===== src/rtl/reu_pkg.sv =====
// rtl/reu_pkg.sv - REU transfer-type encodings, sequencer state encoding and strobe bundle
package reu_pkg;

  // Transfer type as presented by the command register
  typedef enum logic [1:0] {
    XT_STASH  = 2'b00,  // C64 -> REU
    XT_FETCH  = 2'b01,  // REU -> C64
    XT_SWAP   = 2'b10,  // exchange, two cycles per byte
    XT_VERIFY = 2'b11   // compare only
  } xfer_type_e;

  // Sequencer states
  localparam logic [2:0] ST_IDLE   = 3'd0;
  localparam logic [2:0] ST_ARM    = 3'd1;
  localparam logic [2:0] ST_WAITBA = 3'd2;
  localparam logic [2:0] ST_XFER   = 3'd3;
  localparam logic [2:0] ST_SWAPWR = 3'd4;
  localparam logic [2:0] ST_DONE   = 3'd5;

  // Per-cycle bus strobes decoded from state, BA and transfer type
  typedef struct packed {
    logic next_ca;
    logic next_reua;
    logic ram_we;
    logic c_wr;
  } strobe_t;

endpackage


===== src/rtl/reu_xfer_seq_if.sv =====
// rtl/reu_xfer_seq_if.sv - register-file and C64/REU bus signals of the transfer sequencer
interface reu_xfer_seq_if;
  // From the register file / CPU decode
  logic       ExecuteIn;
  logic       FF00DecodeIn;
  logic [1:0] XferTypeIn;
  logic       Length1;
  logic       FF00Wr;
  // Bus inputs
  logic       BA;
  logic [7:0] CDIn;
  logic [7:0] RDIn;
  // Bus outputs
  logic       DMAReq;
  logic       CRnW;
  logic       RAMWE;
  logic [7:0] CDOut;
  logic [7:0] RDOut;
  // Strobes back to the register file
  logic       NextCA;
  logic       NextREUA;
  logic       XferEnd;
  logic       VerifyErr;
  logic       Busy;

  // Sequencer side
  modport master (
    input  ExecuteIn, FF00DecodeIn, XferTypeIn, Length1, FF00Wr, BA, CDIn, RDIn,
    output DMAReq, CRnW, RAMWE, CDOut, RDOut, NextCA, NextREUA, XferEnd, VerifyErr, Busy
  );

  // Register file / bus side
  modport slave (
    output ExecuteIn, FF00DecodeIn, XferTypeIn, Length1, FF00Wr, BA, CDIn, RDIn,
    input  DMAReq, CRnW, RAMWE, CDOut, RDOut, NextCA, NextREUA, XferEnd, VerifyErr, Busy
  );
endinterface


===== src/rtl/reu_xfer_data.sv =====
// rtl/reu_xfer_data.sv - swap latches, verify comparator and C64/REU data output muxes
module reu_xfer_data
  import reu_pkg::*;
(
  input  logic       clk,
  input  logic       rst,
  input  logic       latch_en,   // swap read cycle with the bus granted
  input  logic       stash_en,   // stash byte cycle with the bus granted
  input  logic       fetch_en,   // fetch byte cycle with the bus granted
  input  logic       swapwr_en,  // swap write-back cycle with the bus granted
  input  logic [7:0] cd_in,
  input  logic [7:0] rd_in,
  output logic [7:0] cd_out,
  output logic [7:0] rd_out,
  output logic       mismatch
);

  logic [7:0] swap_c_q, swap_c_d;
  logic [7:0] swap_r_q, swap_r_d;

  // Capture both sides of a swap on its read cycle, hold otherwise (incl. BA stalls)
  always_comb begin
    swap_c_d = swap_c_q;
    swap_r_d = swap_r_q;
    if (latch_en) begin
      swap_c_d = cd_in;
      swap_r_d = rd_in;
    end
  end

  // Latch registers update on the PHI2 falling edge
  always_ff @(negedge clk) begin
    if (rst) begin
      swap_c_q <= 8'h00;
      swap_r_q <= 8'h00;
    end else begin
      swap_c_q <= swap_c_d;
      swap_r_q <= swap_r_d;
    end
  end

  // Data toward the C64 bus and REU RAM; idle value is zero so reset/idle outputs are clean
  always_comb begin
    cd_out = 8'h00;
    rd_out = 8'h00;
    if (stash_en) begin
      rd_out = cd_in;
    end
    if (fetch_en) begin
      cd_out = rd_in;
    end
    if (swapwr_en) begin
      rd_out = swap_c_q;
      cd_out = swap_r_q;
    end
  end

  assign mismatch = (cd_in != rd_in);

endmodule


===== src/rtl/reu_xfer_seq.sv =====
// rtl/reu_xfer_seq.sv - REU DMA transfer sequencer FSM; REU_XFER_FF00_EN enables the ARM/$FF00 trigger
module reu_xfer_seq
  import reu_pkg::*;
(
  input logic            PHI2,
  input logic            Reset,
  reu_xfer_seq_if.master bus
);

  logic [2:0] state_q, state_d;
  logic       err_q, err_d;
  xfer_type_e xtype;
  logic       ff00_decode;
  logic       ff00_wr;
  logic       xfer_act;
  logic       swapwr_act;
  logic       mismatch;
  strobe_t    stb;

  assign xtype      = xfer_type_e'(bus.XferTypeIn);
  assign xfer_act   = (state_q == ST_XFER) && bus.BA;
  assign swapwr_act = (state_q == ST_SWAPWR) && bus.BA;

`ifdef REU_XFER_FF00_EN
  assign ff00_decode = bus.FF00DecodeIn;
  assign ff00_wr     = bus.FF00Wr;
`else
  logic unused_ff00;
  assign ff00_decode = 1'b0;
  assign ff00_wr     = 1'b0;
  assign unused_ff00 = bus.FF00DecodeIn ^ bus.FF00Wr;
`endif

  reu_xfer_data u_data (
    .clk       (PHI2),
    .rst       (Reset),
    .latch_en  (xfer_act && (xtype == XT_SWAP)),
    .stash_en  (xfer_act && (xtype == XT_STASH)),
    .fetch_en  (xfer_act && (xtype == XT_FETCH)),
    .swapwr_en (swapwr_act),
    .cd_in     (bus.CDIn),
    .rd_in     (bus.RDIn),
    .cd_out    (bus.CDOut),
    .rd_out    (bus.RDOut),
    .mismatch  (mismatch)
  );

  // Next-state and error-flag logic; BA=0 in XFER/SWAPWR simply holds everything
  always_comb begin
    state_d = state_q;
    err_d   = err_q;
    case (state_q)
      ST_IDLE: begin
        if (bus.ExecuteIn) begin
          state_d = ff00_decode ? ST_ARM : ST_WAITBA;
        end
      end
      ST_ARM: begin
        if (!bus.ExecuteIn) begin
          state_d = ST_IDLE;
        end else if (ff00_wr) begin
          state_d = ST_WAITBA;
        end
      end
      ST_WAITBA: begin
        if (bus.BA) begin
          state_d = ST_XFER;
        end
      end
      ST_XFER: begin
        if (bus.BA) begin
          case (xtype)
            XT_SWAP: state_d = ST_SWAPWR;
            XT_VERIFY: begin
              if (mismatch) begin
                err_d   = 1'b1;
                state_d = ST_DONE;
              end else if (bus.Length1) begin
                state_d = ST_DONE;
              end
            end
            default: begin
              if (bus.Length1) begin
                state_d = ST_DONE;
              end
            end
          endcase
        end
      end
      ST_SWAPWR: begin
        if (bus.BA) begin
          state_d = bus.Length1 ? ST_DONE : ST_XFER;
        end
      end
      ST_DONE: begin
        err_d   = 1'b0;
        state_d = ST_IDLE;
      end
      default: state_d = ST_IDLE;
    endcase
  end

  // State and error flag advance on the PHI2 falling edge
  always_ff @(negedge PHI2) begin
    if (Reset) begin
      state_q <= ST_IDLE;
      err_q   <= 1'b0;
    end else begin
      state_q <= state_d;
      err_q   <= err_d;
    end
  end

  // Byte-cycle strobes; nothing fires while the VIC holds the bus
  always_comb begin
    stb = '0;
    if (xfer_act) begin
      case (xtype)
        XT_STASH: begin
          stb.ram_we    = 1'b1;
          stb.next_ca   = 1'b1;
          stb.next_reua = 1'b1;
        end
        XT_FETCH: begin
          stb.c_wr      = 1'b1;
          stb.next_ca   = 1'b1;
          stb.next_reua = 1'b1;
        end
        XT_VERIFY: begin
          stb.next_ca   = 1'b1;
          stb.next_reua = 1'b1;
        end
        default: stb = '0;
      endcase
    end
    if (swapwr_act) begin
      stb.ram_we    = 1'b1;
      stb.c_wr      = 1'b1;
      stb.next_ca   = 1'b1;
      stb.next_reua = 1'b1;
    end
  end

  assign bus.NextCA    = stb.next_ca;
  assign bus.NextREUA  = stb.next_reua;
  assign bus.RAMWE     = stb.ram_we;
  assign bus.CRnW      = ~stb.c_wr;
  assign bus.DMAReq    = (state_q == ST_WAITBA) || (state_q == ST_XFER) || (state_q == ST_SWAPWR);
  assign bus.Busy      = (state_q != ST_IDLE);
  assign bus.XferEnd   = (state_q == ST_DONE) && !err_q;
  assign bus.VerifyErr = (state_q == ST_DONE) && err_q;

endmodule

===== src/flat_wrapper.sv =====
// flat-port wrapper written by rule: the top's interface ports become plain ports
module reu_xfer_seq_flat import reu_pkg::*;
  (PHI2, Reset, bus_ExecuteIn, bus_FF00DecodeIn, bus_XferTypeIn, bus_Length1, bus_FF00Wr, bus_BA, bus_CDIn, bus_RDIn, bus_DMAReq, bus_CRnW, bus_RAMWE, bus_CDOut, bus_RDOut, bus_NextCA, bus_NextREUA, bus_XferEnd, bus_VerifyErr, bus_Busy);
  reu_xfer_seq_if bus_i ();
  input logic PHI2;
  input logic Reset;
  input wire logic [$bits(bus_i.ExecuteIn)-1:0] bus_ExecuteIn;
  input wire logic [$bits(bus_i.FF00DecodeIn)-1:0] bus_FF00DecodeIn;
  input wire logic [$bits(bus_i.XferTypeIn)-1:0] bus_XferTypeIn;
  input wire logic [$bits(bus_i.Length1)-1:0] bus_Length1;
  input wire logic [$bits(bus_i.FF00Wr)-1:0] bus_FF00Wr;
  input wire logic [$bits(bus_i.BA)-1:0] bus_BA;
  input wire logic [$bits(bus_i.CDIn)-1:0] bus_CDIn;
  input wire logic [$bits(bus_i.RDIn)-1:0] bus_RDIn;
  output wire logic [$bits(bus_i.DMAReq)-1:0] bus_DMAReq;
  output wire logic [$bits(bus_i.CRnW)-1:0] bus_CRnW;
  output wire logic [$bits(bus_i.RAMWE)-1:0] bus_RAMWE;
  output wire logic [$bits(bus_i.CDOut)-1:0] bus_CDOut;
  output wire logic [$bits(bus_i.RDOut)-1:0] bus_RDOut;
  output wire logic [$bits(bus_i.NextCA)-1:0] bus_NextCA;
  output wire logic [$bits(bus_i.NextREUA)-1:0] bus_NextREUA;
  output wire logic [$bits(bus_i.XferEnd)-1:0] bus_XferEnd;
  output wire logic [$bits(bus_i.VerifyErr)-1:0] bus_VerifyErr;
  output wire logic [$bits(bus_i.Busy)-1:0] bus_Busy;
  assign bus_i.ExecuteIn = bus_ExecuteIn;
  assign bus_i.FF00DecodeIn = bus_FF00DecodeIn;
  assign bus_i.XferTypeIn = bus_XferTypeIn;
  assign bus_i.Length1 = bus_Length1;
  assign bus_i.FF00Wr = bus_FF00Wr;
  assign bus_i.BA = bus_BA;
  assign bus_i.CDIn = bus_CDIn;
  assign bus_i.RDIn = bus_RDIn;
  assign bus_DMAReq = bus_i.DMAReq;
  assign bus_CRnW = bus_i.CRnW;
  assign bus_RAMWE = bus_i.RAMWE;
  assign bus_CDOut = bus_i.CDOut;
  assign bus_RDOut = bus_i.RDOut;
  assign bus_NextCA = bus_i.NextCA;
  assign bus_NextREUA = bus_i.NextREUA;
  assign bus_XferEnd = bus_i.XferEnd;
  assign bus_VerifyErr = bus_i.VerifyErr;
  assign bus_Busy = bus_i.Busy;
  reu_xfer_seq u_core (.PHI2(PHI2), .Reset(Reset), .bus(bus_i));
endmodule

===== config.mk =====
export PLATFORM = asap7
export DESIGN_NAME = reu_xfer_seq_flat
export DESIGN_NICKNAME = d
export VERILOG_FILES = /design/src/rtl/reu_pkg.sv /design/src/rtl/reu_xfer_seq_if.sv /design/src/rtl/reu_xfer_data.sv /design/src/rtl/reu_xfer_seq.sv /design/src/flat_wrapper.sv
export SDC_FILE = /design/constraint.sdc
export NUM_CORES = 1
export LEC_CHECK = 0
export BUFFER_PORTS_ARGS = -buffer_cell BUFx2_ASAP7_75t_R
export CORE_AREA = 1.5 1.5 8.4 8.6
export CORNER = TC
export DETAILED_ROUTE_END_ITERATION = 12
export DIE_AREA = 0 0 9.9 10.1
export GPL_TIMING_DRIVEN = 0
export PLACE_DENSITY = 0.7
export SYNTH_ARGS = -nofsm -noshare
export SYNTH_HDL_FRONTEND = slang
export SYNTH_HIERARCHICAL = 1
export SYNTH_MINIMUM_KEEP_SIZE = 0
export SYNTH_SLANG_ARGS = --single-unit

===== constraint.sdc =====
# times in ps, capacitances in fF
create_clock -name PHI2 -period 450 [get_ports PHI2]
set_input_delay 67.5 -clock PHI2 [delete_from_list [all_inputs] [get_ports PHI2]]
set_output_delay 67.5 -clock PHI2 [all_outputs]
set_load 2 [all_outputs]

===== asap7_excerpts/config.mk =====
# Some lines of asap7/config.mk
# The design's config.mk overrides what is set with ?=.
export DONT_USE_CELLS          = *x1p*_ASAP7* *xp*_ASAP7*
export DONT_USE_CELLS          += SDF* ICG*
export IO_PLACER_H             ?= M4
export IO_PLACER_V             ?= M5
export PLACE_DENSITY ?= 0.60
export MIN_ROUTING_LAYER       ?= M2
export MIN_CLK_ROUTING_LAYER   ?= M4
export MAX_ROUTING_LAYER       ?= M7

===== asap7_excerpts/tech.lef =====
# Some lines of asap7/lef/asap7_tech_1x_201209.lef
LAYER M2
  TYPE ROUTING ;
  DIRECTION HORIZONTAL ;
  WIDTH 0.018 ;
  PITCH 0.045 0.036 ;
END M2
LAYER M3
  TYPE ROUTING ;
  DIRECTION VERTICAL ;
  PITCH 0.036 ;
  WIDTH 0.018 ;
END M3
LAYER M4
  TYPE ROUTING ;
  DIRECTION HORIZONTAL ;
  PITCH 0.048 ;
  WIDTH 0.024 ;
END M4
LAYER M5
  TYPE ROUTING ;
  DIRECTION VERTICAL ;
  PITCH 0.048 ;
  WIDTH 0.024 ;
END M5
LAYER M6
  TYPE ROUTING ;
  DIRECTION HORIZONTAL ;
  PITCH 0.064 ;
  WIDTH 0.032 ;
END M6
LAYER M7
  TYPE ROUTING ;
  DIRECTION VERTICAL ;
  PITCH 0.064 ;
  WIDTH 0.032 ;
  TYPE ROUTING ;
  DIRECTION VERTICAL ;
END M7
# Some lines of asap7/lef/asap7sc7p5t_28_R_1x_220121a.lef
SITE asap7sc7p5t
  CLASS CORE ;
  SIZE 0.054 BY 0.270 ;
END asap7sc7p5t

===== asap7_excerpts/setRC.tcl =====
# Some lines of asap7/setRC.tcl
# Resistance in kohm and capacitance in fF, per um of wire. Final timing uses extracted values instead.
set_layer_rc -layer M2 -resistance 4.62311E-02 -capacitance 1.84542E-01
set_layer_rc -layer M3 -resistance 3.63251E-02 -capacitance 1.53955E-01
set_layer_rc -layer M4 -resistance 2.03083E-02 -capacitance 1.89434E-01
set_layer_rc -layer M5 -resistance 1.93005E-02 -capacitance 1.71593E-01
set_layer_rc -layer M6 -resistance 1.18619E-02 -capacitance 1.76146E-01
set_layer_rc -layer M7 -resistance 1.25311E-02 -capacitance 1.47030E-01
set_wire_rc -signal -resistance 3.23151E-02 -capacitance 1.73323E-01
set_wire_rc -clock -resistance 5.13971E-02 -capacitance 1.44549E-01

===== asap7_excerpts/cells.lib =====
/* Parts of the Liberty data used for synthesis and timing (excerpt, values as in the source).
   Cells: for some kinds of gate, the type with the most instances after synthesis of the first run.
   The tables are samples, cut to their first index points. All files have the units and conditions
   of the first. Other cells, attributes and tables are omitted. */
/* asap7/lib/NLDM/asap7sc7p5t_INVBUF_RVT_TT_nldm_220122.lib.gz */
library (asap7sc7p5t_INVBUF_RVT_TT_nldm_211120) {
  delay_model : table_lookup;
  capacitive_load_unit (1,ff);
  leakage_power_unit : "1pW";
  time_unit : "1ps";
  voltage_unit : "1V";
  input_threshold_pct_fall : 50;
  input_threshold_pct_rise : 50;
  nom_temperature : 25;
  nom_voltage : 0.7;
  output_threshold_pct_fall : 50;
  output_threshold_pct_rise : 50;
  slew_lower_threshold_pct_fall : 10;
  slew_lower_threshold_pct_rise : 10;
  slew_upper_threshold_pct_fall : 90;
  slew_upper_threshold_pct_rise : 90;
  operating_conditions (PVT_0P7V_25C) {
    process : 1;
    temperature : 25;
    voltage : 0.7;
  }
  cell (INVx1_ASAP7_75t_R) {
    area : 0.04374;
    leakage_power () {
      value : 51.1588;
    }
    pin (Y) {
      direction : output;
      function : "!A";
      max_capacitance : 46.08;
    }
    pin (A) {
      direction : input;
      capacitance : 0.619928;
    }
  }
}
/* asap7/lib/NLDM/asap7sc7p5t_SEQ_RVT_TT_nldm_220123.lib */
library (asap7sc7p5t_SEQ_RVT_TT_nldm_220123) {
  power_lut_template (passive_power_template_7x1) {
    variable_1 : input_transition_time;
  }
  cell (DFFLQNx1_ASAP7_75t_R) {
    area : 0.2916;
    leakage_power () {
      value : 229.737;
    }
    pin (QN) {
      direction : output;
      function : "IQN";
      max_capacitance : 46.08;
    }
    pin (CLK) {
      direction : input;
      capacitance : 0.480775;
      internal_power () {
        when : "(!D * !QN)";
        rise_power (passive_power_template_7x1) {
          index_1 ("5, 10");
          values ( \
            "0.429068, 0.425699" \
          );
        }
      }
    }
    pin (D) {
      direction : input;
      capacitance : 0.558335;
    }
    ff (IQN,IQNN) {
      clocked_on : "!CLK";
      next_state : "!D";
    }
  }
}
/* asap7/lib/NLDM/asap7sc7p5t_SIMPLE_RVT_TT_nldm_211120.lib.gz */
library (asap7sc7p5t_SIMPLE_RVT_TT_nldm_211120) {
  cell (AND3x1_ASAP7_75t_R) {
    area : 0.08748;
    leakage_power () {
      value : 100.76;
    }
    pin (Y) {
      direction : output;
      function : "(A * B * C)";
      max_capacitance : 46.08;
    }
    pin (A) {
      direction : input;
      capacitance : 0.589755;
    }
    pin (B) {
      direction : input;
      capacitance : 0.553015;
    }
    pin (C) {
      direction : input;
      capacitance : 0.55229;
    }
  }
}

# == After elaboration in Yosys (flattened, before gate mapping) ==
# Index checks and enable logic that the tools add are counted.
# totals
wordCells,61
out_inout_bits,24
register_bits,20
# op_classes
bitwise,1
reduce_logical,17
eq_ne,16
n_mux,23
# op_table
op,count
two-way mux 8 bit,4
two-way mux 3 bit,8
one-hot mux 3 bit (5 select lines),1
!= test 2 bit (second input constant),6
two-way mux 4 bit,2
!= test 8 bit,1
logical AND 1 bit,7
== test 3 x 2 -> 1 bit (second input constant),2
== test 3 bit (second input constant),2
one-hot mux 3 bit (2 select lines),1
two-way mux 1 bit,5
AND reduction 5 bit,1
== test 2 bit (second input constant),2
AND reduction 4 bit,1
== test 3 x 1 -> 1 bit (second input constant),1
logical NOT 3 bit,1
nonzero test 3 bit,1
OR reduction 3 bit,1
== test 2 x 1 -> 1 bit (second input constant),1
logical NOT 2 bit,1
logical OR 1 bit,2
two-way mux 2 bit,1
!= test 2 x 1 -> 1 bit (second input constant),1
one-hot mux 1 bit (2 select lines),1
3 further kinds,3

# == Logic depth before layout (Yosys ltp) ==
# Gate-level depths: netlist of the first run.
# logic_depth
ltp_word,6
ltp_mapped,9

# == Hierarchy ==
# The synthesis of the first run kept the hierarchy.
# by_module_without_submodules
module,area_per_inst_um2,seq_area_each_um2,instances,cells_per_inst
reu_xfer_data,14.770,4.666,1,131
reu_xfer_seq,5.657,1.166,1,54

# == Cells and area after synthesis of the first run, for the excerpt's cell types ==
# synth_cell_usage
cell_type,count,area_um2
AND3x1,22,1.925
INVx1,22,0.962
DFFLQNx1,20,5.832
other types (21),121,11.708
all cells,185,20.427

==> results.toml, run 1 <==
[placed_design]
gp_congestion = 0.5177
placed_area_um2 = 26.26
dp_cells = 280
dp_hpwl_um = 363.1
place_ws_ps = -104.4
place.port_buffers = 45

[floorplan]
die-height_um = 10.10
ios = 49
rows = 25
fp.dieW_um = 9.900
die_area_um2 = 99.99
coreArea_um2 = 46.29
floorplan.initialDensity_pct = 44.13

[cts]
ctsHtreeMaxLevel = 1
clkSlewWorstSetupHoldPaths_ps = 31
tritoncts = "done"
numCtsBuffers = 3
insertion_delay_ps = 48
clockBufferDepth = 2
cts.sinks = 20
postCtsHoldBufs = 0
root_buffer = "BUFx2"

[worst_setup_path]
crit_top_cell = "BUFx12f"
path_class = "flip-flop to output port"
critPathLaunchType = "flip-flop"
endpoint_kind = "output port"
cp.required_ps = 383
cp_slowest_cell = "DFFLQNx1"
worstPathArrival_ps = 528
path_max_fanout = 8
path_cells = "BUFx6f, INVx5, AND3x4, AND2x4, BUFx12f, INVx8, BUFx12f, AND3x1, AO21x1, BUFx3"
cp_top_family = "buffers and inverters"
crit_buf_inv = 6
max_stage_delay_ps = 65

[timing]
tightest_slew_ps = 55.48
setup-tns-final_ps = -3063
maxSlewViolCount = 0
hold_ws_ps = 75.44
clock_skew_ps = 3.260
rsz0062_at_grt = "true"
hold_viol = 0
slew_headroom_pct = 82.66
finalSetupViolCount = 25
setup_ws_ps = -145.3

[global_routing]
grt_pass1_vias = 1767
grtUsageTotal_pct = 6.312
gr-total-overflow = 0
grt_max_degree = 12
grt_pass1_wl_um = 804

[yosys]
synth.distinct_cells = 24
syn_area_um2 = 20.43
syn_area_per_cell_um2 = 0.1104
yosys_warnings = 34
synthCells = 185
ys_seq_area_share_pct = 28.55
ys_ff_latch = 20
synth_fp_nets = 210

[power_and_ir_drop]
power_mw = 0.2362
power-per-cell-area_mw_per_mm2 = 7452
vdd_drop_max_v = 0.001608
leakage_nw = 39.15

[cells_and_area]
final_cell_mix = "39 x BUFx3, 21 x INVx1, 20 x NOR2x1"
nets = 284
syn_to_final_growth_pct = 55.17
mostFrequentLayoutCell = "BUFx3"
diodes = 0
multi_input_area_um2 = 13.71
final_util_pct = 68.47
drive_gt1_share_pct = 50.78
fillCellCount = 264
finalNonFillerCells = 308
seqCellArea_um2 = 5.861
stdcell_area_um2 = 31.70

[run]
maxCapViolCount = 0

[routing]
ant_nets = 0
drc = 0
vias = 1854
firstDrtPassIters = 2
wirelength_um = 523
wl_m2_um = 212
viasPerCell = 6.019
wl_m4_um = 42
dr.first_iter.drc_count = 13
wl_per_cell_um = 1.698
wl_m3_um = 246

[outcome]
violations = "setup timing"
outcome = "finished, violations left"

[worst_hold_path]
holdCritPathClass = "flip-flop to flip-flop"
where the power goes:
group / internal (mW) / total [mW] / switching [mW] / leakage, nW
registers: 0.0602 / 0.0650 / 0.00477 / 4.50
logic: 0.0849 / 0.143 / 0.0579 / 34.3
clock network: 0.0110 / 0.0283 / 0.0174 / 0.341
total: 0.156 / 0.236 / 0.0801 / 39.2
worst register-to-register path, stage delays in order (launching register included):
cell and delay (ps):
DFFLQNx1 65, BUFx6f 24, BUFx6f 18, AND3x4 26, AND2x4 24, BUFx3 21
AND3x4 32, BUFx6f 26, NAND2x1 19, OA21x2 23, NOR2x1 9
final timing paths:
path / from / endpoint / slack (ps) / cells after the start
hold / removal: u_core/u_data/swap_c_q[6] / u_core/u_data/swap_c_q[6] / 75 / 2
setup / recovery: u_core/state_q[2] / bus_RDOut[5] / -145 / 10
setup reg to reg: u_core/state_q[2] / u_core/u_data/swap_r_q[5] / 150 / 10
hold reg to reg: u_core/u_data/swap_c_q[6] / u_core/u_data/swap_c_q[6] / 75 / 2
registers in the layout, indices dropped and copies added, names as in the netlist:
| signal | flops |
|---|---|
| u_core/u_data/swap_c_q | 8 |
| u_core/u_data/swap_r_q | 8 |
| u_core/state_q | 3 |
| u_core/err_q | 1 |
layer usage:
metal  GRT usage (%)  part of all wire, %  up-vias
M1                 -                    -      754
M2             13.08                   41      963
M3             13.08                   47      113
M4             2.135                  8.0       24
M5             2.298                  4.2        0
M6                 0                    0        0
M7                 0                    0        -
Yosys cell counts (all sizes together):
| library cell | number | area (um2) |
|---|---|---|
| AO32 | 2 | 0.2333 |
| OA211 | 2 | 0.2333 |
| BUF | 11 | 0.8894 |
| OR4 | 2 | 0.2041 |
| NAND2 | 18 | 1.575 |
| OA21 | 18 | 1.837 |
| AO21 | 19 | 1.662 |
| NOR2 | 20 | 1.750 |
| XOR2 | 8 | 1.283 |
| OR3 | 3 | 0.2624 |
| OR2 | 2 | 0.1750 |
| AOI21 | 2 | 0.2333 |
| AND2 | 5 | 0.4374 |
| INV | 25 | 1.166 |
| DFFLQN | 20 | 5.832 |
| XNOR2 | 1 | 0.1604 |
| AND3 | 22 | 1.925 |
| AND4 | 1 | 0.1021 |
| OR5 | 1 | 0.1166 |
| OAI21 | 3 | 0.3499 |
layout make-up:
class	instances	share of cell area [%]
Multi-Input combinational cell	131	43.24
Timing Repair Buffer	67	23.60
Sequential cell	20	18.49
Buffer	11	4.876
Tap cell	50	4.600
Inverter	25	4.140
Clock buffer	4	1.058
logic make-up (layout without fill, tap and decap cells):
logic type / count (synthesis) / count (layout) / share of synthesized area (%)
xor gates and xnor gates: 9 / 9 / 7.066
and+or+nand+nor: 74 / 76 / 32.05
buffers and inverters: 36 / 107 / 10.06
DFF: 20 / 20 / 28.55
AOI/OAI and AO/OA: 46 / 46 / 22.27
what timing repair did:
| item | in CTS | in global routing |
|---|---|---|
| pin swaps | 9 | 7 |
| gates cloned | 3 | 0 |
| setup endpoints to repair | 26 | 26 |
| setup buffers | 18 | 4 |
| resized for setup | 74 | 8 |
No activity file was read; power rests on OpenSTA's default activity.
==> run 2: changes to the inputs <==
Settings changed: CELL_PAD_IN_SITES_DETAIL_PLACEMENT set to 2, CELL_PAD_IN_SITES_GLOBAL_PLACEMENT set to 2, CORE_AREA 1.5 1.5 8.4 8.6 to 1.5 1.5 9.8 10, DIE_AREA 0 0 9.9 10.1 to 0 0 11.3 11.5, PLACE_DENSITY 0.7 to unset, PLACE_DENSITY_LB_ADDON set to 0.1, SLEW_MARGIN set to 20.
Clock period 450 ps to 660 ps, I/O delays scaled along.
==> results.toml, run 2 (same netlist as run 1, synthesis figures left out) <==
[worst_setup_path]
critPathLaunchType = "flip-flop"
path_cells = "BUFx6f, INVx5, AND3x4, AND2x4, BUFx6f, INVx6, BUFx6f, AND3x1, AO21x1, BUFx3"
max_stage_delay_ps = 67
crit_cells = 10
endpoint_kind = "output port"
path_class = "flip-flop to output port"
ff2ff_setup_slack_ps = 319
worstPathArrival_ps = 640
ff2ff_path_depth = 11
crit_buf_inv = 6
cp_slowest_cell = "DFFLQNx1"
critPathCapture = "bus_RDOut[7]"
startpoint = "u_core/state_q[2]"
cp_top_family = "buffers and inverters"
r2r-end = "u_core/u_data/swap_r_q[2]"
r2r_start = "u_core/state_q[2]"
crit_top_cell = "BUFx6f"
cp.required_ps = 561
path_max_fanout = 7

[floorplan]
die-height_um = 11.50
coreArea_um2 = 69.15
rows = 31
floorplan.initialDensity_pct = 29.54
fp.dieW_um = 11.30
die_area_um2 = 130.0
ios = 49

[cells_and_area]
nets = 278
reg_top3 = "u_core/u_data/swap_c_q (8), u_core/u_data/swap_r_q (8), u_core/state_q (3)"
syn_to_final_growth_pct = 45.89
seqCellArea_um2 = 5.861
diodes = 0
mostFrequentLayoutCell = "BUFx3"
stdcell_area_um2 = 29.80
multi_input_area_um2 = 13.59
final_cell_mix = "34 x BUFx3, 29 x BUFx2, 21 x INVx1"
fillCellCount = 479
final_util_pct = 43.10
drive_gt1_share_pct = 49.21

[placed_design]
dp_hpwl_um = 430.1
placed_area_um2 = 26.23
place_ws_ps = -34.79
place.port_buffers = 45
gp_congestion = 0.5234

[global_routing]
grtUsageTotal_pct = 5.792
grt_pass1_wl_um = 938
grt_max_degree = 13
gr-total-overflow = 0
grt_pass1_vias = 1842

[cts]
root_buffer = "BUFx2"
clkSlewWorstSetupHoldPaths_ps = 33
numCtsBuffers = 3
postCtsHoldBufs = 0
clockBufferDepth = 2
cts.sinks = 20
tritoncts = "done"
insertion_delay_ps = 50
ctsHtreeMaxLevel = 1

[timing]
tightest_slew_ps = 63.27
rsz0062_at_grt = "true"
slew_headroom_pct = 80.23
hold_viol = 0
maxSlewViolCount = 0
setup-tns-final_ps = -1442
clock_skew_ps = 3.152
finalSetupViolCount = 24
hold_ws_ps = 75.52
setup_ws_ps = -78.61

[routing]
wirelength_um = 605
ant_nets = 0
viasPerCell = 5.748
dr.first_iter.drc_count = 3
firstDrtPassIters = 2
wl_per_cell_um = 1.927
drc = 0
vias = 1805

[outcome]
outcome = "finished, violations left"
violations = "setup timing"

[power_and_ir_drop]
vdd_drop_max_v = 0.001095
leakage_nw = 34.81
power-per-cell-area_mw_per_mm2 = 5312

[run]
maxCapViolCount = 0

[worst_hold_path]
holdCritPathClass = "flip-flop to flip-flop"
[run 2: cell type report]
class | instances | area share (%)
Multi-Input combinational cell | 131 | 45.60
Buffer | 11 | 3.963
Timing Repair Buffer | 61 | 19.42
Clock inverter | 1 | 0.2446
Inverter | 25 | 4.305
Sequential cell | 20 | 19.67
Clock buffer | 3 | 0.7339
Tap cell | 62 | 6.067
[run 2: how the worst min path moves through the flow]
stage,startpoint,endpoint,slack [ps],cells past startpoint
after floorplan,u_core/u_data/swap_c_q[0],u_core/u_data/swap_c_q[0],75,2
after global routing,u_core/u_data/swap_r_q[4],u_core/u_data/swap_r_q[4],78,2
final,u_core/u_data/swap_r_q[6],u_core/u_data/swap_r_q[6],76,2
after CTS,u_core/u_data/swap_r_q[4],u_core/u_data/swap_r_q[4],75,2
after global placement,u_core/u_data/swap_c_q[4],u_core/u_data/swap_c_q[4],76,2
after detailed placement,u_core/u_data/swap_r_q[1],u_core/u_data/swap_r_q[1],76,2
[run 2: repair_timing]
action                                  in CTS  in global routing
setup buffers                               13                  2
endpoints found under the setup margin      20                 24
gates resized for setup                     42                  6
gates cloned                                 3                  0
hold endpoints to repair                     0                  0
pin swaps                                    6                  2
[run 2: worst min-delay path, stage by stage, from the launching register on]
cell	delay, ps
DFFLQNx1	61
OA21x2	26
NOR2x1	8
[run 2: layer usage]
metal	GRT usage [%]	up-vias	wire (um)
M7	0	-	0
M6	0	0	0
M5	2.041	0	27
M4	1.977	29	32
M3	11.82	66	293
M2	12.27	968	252
M1	-	742	-
[run 2: report_power, final]
part           total, mW  internal (mW)  switching (mW)
logic             0.0946         0.0555          0.0392
clock network     0.0185        0.00537          0.0131
registers         0.0451         0.0411         0.00407
total              0.158          0.102          0.0564
[run 2: per-stage QoR]
stage	power, mW	instances
floorplan	0.09506	185
global placement	0.1104	292
detailed placement	0.1103	292
CTS	0.1529	312
global route	0.1640	314
finish	0.1583	314
==> run 3: changes to the inputs <==
Settings changed: CELL_PAD_IN_SITES_DETAIL_PLACEMENT 2 to 1.
==> results.toml, run 3 (same netlist as run 1, synthesis figures left out) <==
[worst_setup_path]
endpoint_kind = "output port"
cp.required_ps = 561
ff2ff_setup_slack_ps = 324
path_max_fanout = 8
r2r-end = "u_core/u_data/swap_r_q[2]"
critPathLaunchType = "flip-flop"
r2r_start = "u_core/state_q[2]"
path_class = "flip-flop to output port"
ff2ff_path_depth = 11
worstPathArrival_ps = 631

[global_routing]
grt_pass1_wl_um = 921
grt_max_degree = 13
grtUsageTotal_pct = 5.667
grt_pass1_vias = 1834
gr-total-overflow = 0

[floorplan]
die_area_um2 = 130.0
die-height_um = 11.50
floorplan.initialDensity_pct = 29.54
ios = 49
coreArea_um2 = 69.15
rows = 31
fp.dieW_um = 11.30

[worst_hold_path]
holdCritPathClass = "flip-flop to flip-flop"
hp-start = "u_core/u_data/swap_c_q[6]"
worstHoldEndpoint = "u_core/u_data/swap_c_q[6]"
holdPathStages = 2

[cells_and_area]
syn_to_final_growth_pct = 45.82
reg_top3 = "u_core/u_data/swap_c_q (8), u_core/u_data/swap_r_q (8), u_core/state_q (3)"
final_cell_mix = "33 x BUFx3, 30 x BUFx2, 21 x INVx1"
final_util_pct = 43.07
fillCellCount = 492
nets = 277
drive_gt1_share_pct = 49.00
stdcell_area_um2 = 29.79
diodes = 0
mostFrequentLayoutCell = "BUFx3"
finalNonFillerCells = 313

[placed_design]
gp_congestion = 0.5234
dp_hpwl_um = 416.2
dp_cells = 292
place.port_buffers = 45
placed_area_um2 = 26.23

[routing]
wirelength_um = 593
firstDrtPassIters = 3
wl_m3_um = 286
viasPerCell = 5.703
dr.first_iter.drc_count = 25
vias = 1785
wl_per_cell_um = 1.895
ant_nets = 0
drc = 0
wl_m4_um = 32
wl_m2_um = 250

[timing]
setup_ws_ps = -69.81
hold_ws_ps = 75.19
tightest_slew_ps = 62.92
finalSetupViolCount = 23
clock_skew_ps = 2.520
rsz0062_at_grt = "true"
slew_headroom_pct = 80.34
hold_viol = 0
maxSlewViolCount = 0

[run]
maxCapViolCount = 0

[cts]
insertion_delay_ps = 49
clkSlewWorstSetupHoldPaths_ps = 35
root_buffer = "BUFx2"
ctsHtreeMaxLevel = 1
tritoncts = "done"
numCtsBuffers = 3
clockBufferDepth = 2
cts.sinks = 20

[power_and_ir_drop]
power-per-cell-area_mw_per_mm2 = 5274
vdd_drop_max_v = 0.001396
power_mw = 0.1571
leakage_nw = 34.86

[outcome]
violations = "setup timing"
outcome = "finished, violations left"
[run 3: cell types whose count changed in the layout (fill, tap and decap cells not counted), sizes merged]
cell  change
BUF       -1
[run 3: what timing repair did]
action | CTS | global route
resized for setup | 43 | 8
setup buffers | 13 | 3
hold buffers | 0 | 0
gates cloned | 3 | 0
setup endpoints to repair | 20 | 23
pin swaps | 3 | 3
[run 3: power breakdown]
group	internal, mW	switching, mW	leakage, nW
Clock	0.00538	0.0132	0.281
Combinational	0.0546	0.0395	30.1
Sequential	0.0411	0.00331	4.50
[run 3: how the worst max path moves through the flow]
stage / from / endpoint / cells past startpoint
after floorplan: u_core/state_q[2] / bus_CDOut[4] / 9
after global placement: u_core/state_q[0] / bus_CDOut[2] / 7
after detailed placement: u_core/state_q[2] / bus_CDOut[4] / 10
after CTS: u_core/state_q[2] / bus_RDOut[0] / 10
after global routing: u_core/state_q[2] / bus_RDOut[1] / 10
final: u_core/state_q[2] / bus_RDOut[1] / 10
[run 3: critical path, stage by stage, from the launching register on]
cell,delay (ps)
DFFLQNx1,65
BUFx6f,23
INVx5,7
AND3x4,27
AND2x4,21
BUFx12f,18
INVx8,9
BUFx12f,18
AND3x1,15
AO21x1,22
BUFx3,20
[run 3: metrics by stage]
stage          setup TNS, ps  worst slack [ps]
2_1_floorplan         -10.59            -1.603
3_3_place_gp          -549.8            -34.85
5_1_grt                -1522            -82.30
6_report               -1273            -69.81
4_1_cts                -1313            -71.66
3_5_place_dp          -533.9            -33.74
[run 3: cell type report]
type	instances	area [um2]	share of cell area [%]
multi-input combinational	131	13.59	45.62
sequential	20	5.861	19.68
timing repair buffer	60	5.642	18.94
tap	62	1.808	6.070
inverter	25	1.312	4.405
buffer	11	1.283	4.307
clock buffer	3	0.2187	0.7342
clock inverter	1	0.07290	0.2447
[run 3: layer usage]
| layer | vias up | GRT usage (%) | part of all wire (%) |
|---|---|---|---|
| M3 | 70 | 11.64 | 48 |
| M2 | 949 | 12.18 | 42 |
| M5 | 0 | 1.853 | 4.0 |
| M6 | 0 | 0 | 0 |
| M1 | 740 | - | - |
| M4 | 26 | 1.789 | 5.4 |
| M7 | - | 0 | 0 |
